`src/rtl/adder_pkg.sv`:
```
// Shared types and elaboration helpers for the serial adder/subtractor.
package adder_pkg;

    typedef enum logic [1:0] {
        IDLE = 2'd0,
        RUN  = 2'd1,
        DONE = 2'd2
    } state_t;

    // Number of chunk steps per operation; 0 flags an illegal WIDTH/CHUNK pair.
    function automatic int chunk_count(int width, int chunk);
        if (chunk < 1 || width < chunk || (width % chunk) != 0)
            return 0;
        return width / chunk;
    endfunction

endpackage

```
`src/rtl/addsub_chunk.sv`:
```
// Combinational CHUNK-bit adder slice returning sum, carry out and carry into its MSB.
module addsub_chunk #(
    parameter int CHUNK = 8
) (
    input  logic [CHUNK-1:0] a,
    input  logic [CHUNK-1:0] b,
    input  logic             cin,
    output logic [CHUNK-1:0] sum,
    output logic             cout,
    output logic             c_msb
);

    always_comb begin
        {cout, sum} = {1'b0, a} + {1'b0, b} + (CHUNK + 1)'(cin);
        // The MSB sum bit is a^b^carry_in, so the incoming carry falls out by XOR.
        c_msb = sum[CHUNK-1] ^ a[CHUNK-1] ^ b[CHUNK-1];
    end

endmodule

```
`src/rtl/addsub_serial.sv`:
```
// Multi-cycle WIDTH-bit adder/subtractor that walks the operands CHUNK bits per clock
// through one narrow adder slice with a registered carry.
module addsub_serial
    import adder_pkg::*;
#(
    parameter int WIDTH = 32,
    parameter int CHUNK = 8
) (
    input  logic             clk,
    input  logic             rst_n,
    input  logic             start,
    input  logic             sub,
    input  logic             cin,
    input  logic [WIDTH-1:0] a,
    input  logic [WIDTH-1:0] b,
    output logic             ready,
    output logic             valid,
    output logic [WIDTH-1:0] sum,
    output logic             cout,
    output logic             ovf,
    output logic             zero
);

    localparam int N     = chunk_count(WIDTH, CHUNK);
    localparam int CNT_W = (N > 1) ? $clog2(N) : 1;
    localparam logic [CNT_W-1:0] LAST = CNT_W'(N - 1);

    if (N == 0) begin : g_illegal_params
        $error("addsub_serial: WIDTH must be a positive multiple of CHUNK");
    end

    state_t           state, state_next;
    logic [WIDTH-1:0] a_reg, b_reg, sum_upd;
    logic [CNT_W-1:0] cnt;
    logic             carry;
    logic             accept, last_step;
    logic [CHUNK-1:0] a_chunk, b_chunk, s_chunk;
    logic             c_out, c_msb;

    always_ff @(posedge clk or negedge rst_n) begin
        if (!rst_n) state <= IDLE;
        else        state <= state_next;
    end

    // NOTE: every output of this block gets a default first, so no path can infer a latch.
    always_comb begin
        state_next = state;
        ready      = 1'b0;
        valid      = 1'b0;
        case (state)
            IDLE: begin
                ready = 1'b1;
                if (start) state_next = RUN;
            end
            RUN: begin
                if (cnt == LAST) state_next = DONE;
            end
            DONE: begin
                ready      = 1'b1;
                valid      = 1'b1;
                state_next = start ? RUN : IDLE;
            end
            default: state_next = IDLE;
        endcase
    end

    assign accept    = ready & start;
    assign last_step = (state == RUN) && (cnt == LAST);
    assign a_chunk   = a_reg[int'(cnt)*CHUNK +: CHUNK];
    assign b_chunk   = b_reg[int'(cnt)*CHUNK +: CHUNK];

    addsub_chunk #(.CHUNK(CHUNK)) u_chunk (
        .a     (a_chunk),
        .b     (b_chunk),
        .cin   (carry),
        .sum   (s_chunk),
        .cout  (c_out),
        .c_msb (c_msb)
    );

    // Full result with the current slice merged in, so zero sees the final value on the last step.
    always_comb begin
        sum_upd = sum;
        sum_upd[int'(cnt)*CHUNK +: CHUNK] = s_chunk;
    end

    // NOTE: operand registers are reset too, keeping every flop in a known state after reset.
    always_ff @(posedge clk or negedge rst_n) begin
        if (!rst_n) begin
            a_reg <= '0;
            b_reg <= '0;
            carry <= 1'b0;
            cnt   <= '0;
            sum   <= '0;
            cout  <= 1'b0;
            ovf   <= 1'b0;
            zero  <= 1'b1;
        end else if (accept) begin
            a_reg <= a;
            b_reg <= b ^ {WIDTH{sub}};
            carry <= sub | cin;
            cnt   <= '0;
        end else if (state == RUN) begin
            sum   <= sum_upd;
            carry <= c_out;
            cnt   <= cnt + CNT_W'(1);
            if (last_step) begin
                cout <= c_out;
                ovf  <= c_msb ^ c_out;
                zero <= ~|sum_upd;
            end
        end
    end

endmodule

```
`config.mk`:
```
export PLATFORM = ihp-sg13g2
export DESIGN_NAME = addsub_serial
export DESIGN_NICKNAME = d
export VERILOG_FILES = /design/src/rtl/adder_pkg.sv /design/src/rtl/addsub_chunk.sv /design/src/rtl/addsub_serial.sv
export SDC_FILE = /design/constraint.sdc
export NUM_CORES = 1
export LEC_CHECK = 0
export BUFFER_PORTS_ARGS = -buffer_cell sg13g2_buf_2
export CORE_ASPECT_RATIO = 1.5
export CORE_UTILIZATION = 41
export CTS_CLUSTER_DIAMETER = 40
export CTS_CLUSTER_SIZE = 7
export DETAILED_ROUTE_END_ITERATION = 6
export GPL_ROUTABILITY_DRIVEN = 0
export MAX_ROUTING_LAYER = Metal4
export PLACE_DENSITY = 0.62
export SKIP_LAST_GASP = 1
export SLEW_MARGIN = 10
export SYNTH_ARGS = -nofsm -noshare
export SYNTH_HDL_FRONTEND = slang
export SYNTH_SLANG_ARGS = --single-unit
```
`constraint.sdc`:
```
create_clock -name clk -period 1.6 [get_ports clk]
set_input_delay 0.32 -clock clk [delete_from_list [all_inputs] [get_ports clk]]
set_output_delay 0.32 -clock clk [all_outputs]
set_load 0.1 [all_outputs]
```
==> metrics.md <==
| Metric | Value |
|---|---|
| Run status | finished with violations |
| Violated checks | max-fanout violations, negative setup slack |
| Initial antenna violation count | 0 |
| GRT Residual Overflow | 0 |
| DR vias/cell | 5.82 |
| CP Launch Type | flop |
| Post-Syn Area | 0.00937 sq mm |
| # diodes | 0 |
| Yosys top cell area share | 0.544 |
| Largest net degree at the start of global routing | 17 |
| Root Buffer | buf_8 |
| Tcrit/Tclk final | 1.09 |
| Die area | 0.0349 sq mm |
| Setup-failing EPs final | 13 |
| CTS tree | done |
| Final Hold Fails | 0 |
| Multi-input gate area | 0.00396 sq mm |
| Syn Nets | 517 |
| Gate Count Post-Synth | 448 |
| Area contributors post-synth | dfrbpq_1 (54%), mux2_1 (9.7%), mux4_1 (6.5%), xnor2_1 (6.4%), o21ai_1 (4.8%) |
| Commonest cells after routing, fill and taps aside | buf_2 (125), buf_1 (105), dfrbpq_1 (103) |
| TritonRoute pass-1 iters | 4 |
| Number of global-route vias before repair | 4330 |
| Type of the most critical hold path | in -> reg |
| Routed WL per cell | 27.6 um |
| Tap Cells | 0 |
| First-pass GRT wire length | 29.6 mm |
| Pins over their fanout limit | 1 |
| Max-slew violations | 0 |
| Clock sink count | 104 |
| Worst Hold End | a_reg[3]$_DFFE_PN0P_ |
| Hold path startpoint | a[3] |
| Via count | 3971 |
| Post-route ant nets | 0 |
| CTS H-tree depth | 4 |
| Worst-Margin Slew | 0.271 ns |
| GRT Total Usage | 0.104 |
| Reg area | 0.00510 sq mm |
| Min cycle time layout | 1.75 ns |
| Worst setup margin | -0.152 ns |
| Synth Warn # | 1 |
| Max-cap violations | 0 |
| # rows | 48 |
| Nets | 745 |
| Share of layout cells above drive strength 1 | 0.230 |
| FILL cells | 1225 |
| Fmax | 0.571 GHz |
| Seq cells post-synth | 104 |
| RSZ-0062 raised after global routing | true |
| WHS Path Cells | 2 |
| Final hold slack | 0.212 ns |
| R2R cell count | 11 |
| CP Class | reg -> reg |
| RR Endpoint | sum[7]$_DFFE_PN0P_ |
| Drt initial violations | 181 |
| CP endpoint kind | flop |
| Ports | 106 |
| Netlist cell types | 34 |
| Clk buf depth | 2 |
| Inserted Clock Buffers | 17 |
| Area Overhead vs Synth | 27.6% |
| Leading area contributor after synthesis | dfrbpq_1 |
| Most common cell after layout, fill and taps aside | buf_2 |
| Signal arrival time at the worst endpoint | 1.92 ns |
| Slew margin rel. | 0.892 |
| Die height | 220 um |
| Reg2Reg Setup Slack | -0.15 ns |
| # port buffers | 105 |
| Max FO, Critical Path | 8 |
| Clock Latency Late Sink | 0.30 ns |
| Synth Area per Inst | 20.9 sq um |
| Starting density of the core | 0.420 |
| Core Region | 0.0223 sq mm |
| Worst-path clk slew | 0.03 ns |
| DRC Markers | 0 |
| Routed wire length | 18.8 mm |
| Data required, critical path | 1.77 ns |
| Clk_skew | 0.0116 ns |
| Die W | 158 um |
| Detailed Place HPWL | 15.3 mm |
| Register area share after synthesis | 0.544 |
| FF-to-FF Start | cnt[0]$_DFFE_PN0P_ |
==> cell usage after synthesis (all sizes together) <==
library cell and instances:
or3 2, mux4 16, and2 2, xor2 8, nand2b 4, inv 7, dfrbpq 104, nor4 3
or2 1, nor2b 4, and4 1, nand4 2, a21o 8, nor3 5, nand3 5, a22oi 4
xnor2 41, and3 1, o21ai 50, or4 1, nand3b 1, a21oi 18, a221oi 2, nor2 31
mux2 50, nand2 50, buf 27
==> worst max-delay path by stage <==
| stage | cells past startpoint | slack, ns | endpoint | start |
|---|---|---|---|---|
| after floorplan | 10 | -0.09 | zero$_DFFE_PN1P_ | cnt[0]$_DFFE_PN0P_ |
| after global placement | 8 | -0.19 | zero$_DFFE_PN1P_ | cnt[0]$_DFFE_PN0P_ |
| after detailed placement | 8 | -0.24 | zero$_DFFE_PN1P_ | cnt[0]$_DFFE_PN0P_ |
| after CTS | 11 | -0.15 | sum[7]$_DFFE_PN0P_ | cnt[0]$_DFFE_PN0P_ |
| after global routing | 11 | -0.26 | zero$_DFFE_PN1P_ | cnt[0]$_DFFE_PN0P_ |
| final | 11 | -0.15 | sum[7]$_DFFE_PN0P_ | cnt[0]$_DFFE_PN0P_ |
==> layout make-up <==
class,count,area share
Multi-Input combinational cell,310,0.332
Timing Repair Buffer,236,0.172
Clock buffer,17,0.0627
Sequential cell,104,0.426
Clock inverter,8,0.00364
Inverter,7,0.00319
==> layer usage <==
layer | share of wire | wire, um | global-route usage
Metal5 | 0 | 0 | -
Metal4 | 0.024 | 451 | 0
Metal3 | 0.39 | 7310 | 0.104
Metal2 | 0.59 | 11000 | 0.210
==> through the flow <==
step	setup TNS, ns	util	area (sq um)	std cells	setup WS [ns]
after floorplan	-0.157	-	9370	448	-0.0920
after global placement	-1.90	0.494	11000	643	-0.193
after detailed placement	-2.81	0.495	11000	645	-0.239
after CTS	-1.47	0.535	11900	682	-0.152
after global routing	-2.85	0.536	12000	682	-0.259
final	-1.23	0.536	12000	682	-0.152
==> kinds of logic after synthesis <==
kind of cell | after synthesis | synth area share
and+or+nand+nor | 113 | 0.0986
DFF | 104 | 0.544
AOI/OAI and AO/OA | 82 | 0.0854
muxes | 66 | 0.162
xor gates and xnor gates | 49 | 0.0759
buffers and inverters | 34 | 0.0341
==> worst max-delay path, cell delays in order (launching register included) <==
cell and delay [ns]:
dfrbpq_2 0.21, buf_16 0.09, mux4_1 0.25, o21ai_1 0.16
a21oi_1 0.10, o21ai_1 0.14, nor2b_2 0.14, a21o_2 0.12
o21ai_1 0.10, xnor2_1 0.12, buf_2 0.11, o21ai_1 0.09
==> repair_timing <==
action,CTS,global route
setup endpoints to repair,24,24
pin swaps,13,8
setup buffers,15,19
resized for setup,6,5
hold buffers,0,0
cloned,0,0
Power is left out: the tool's default activity adds up to more than one toggle a clock period on the data nets, which glitch-free logic cannot reach.
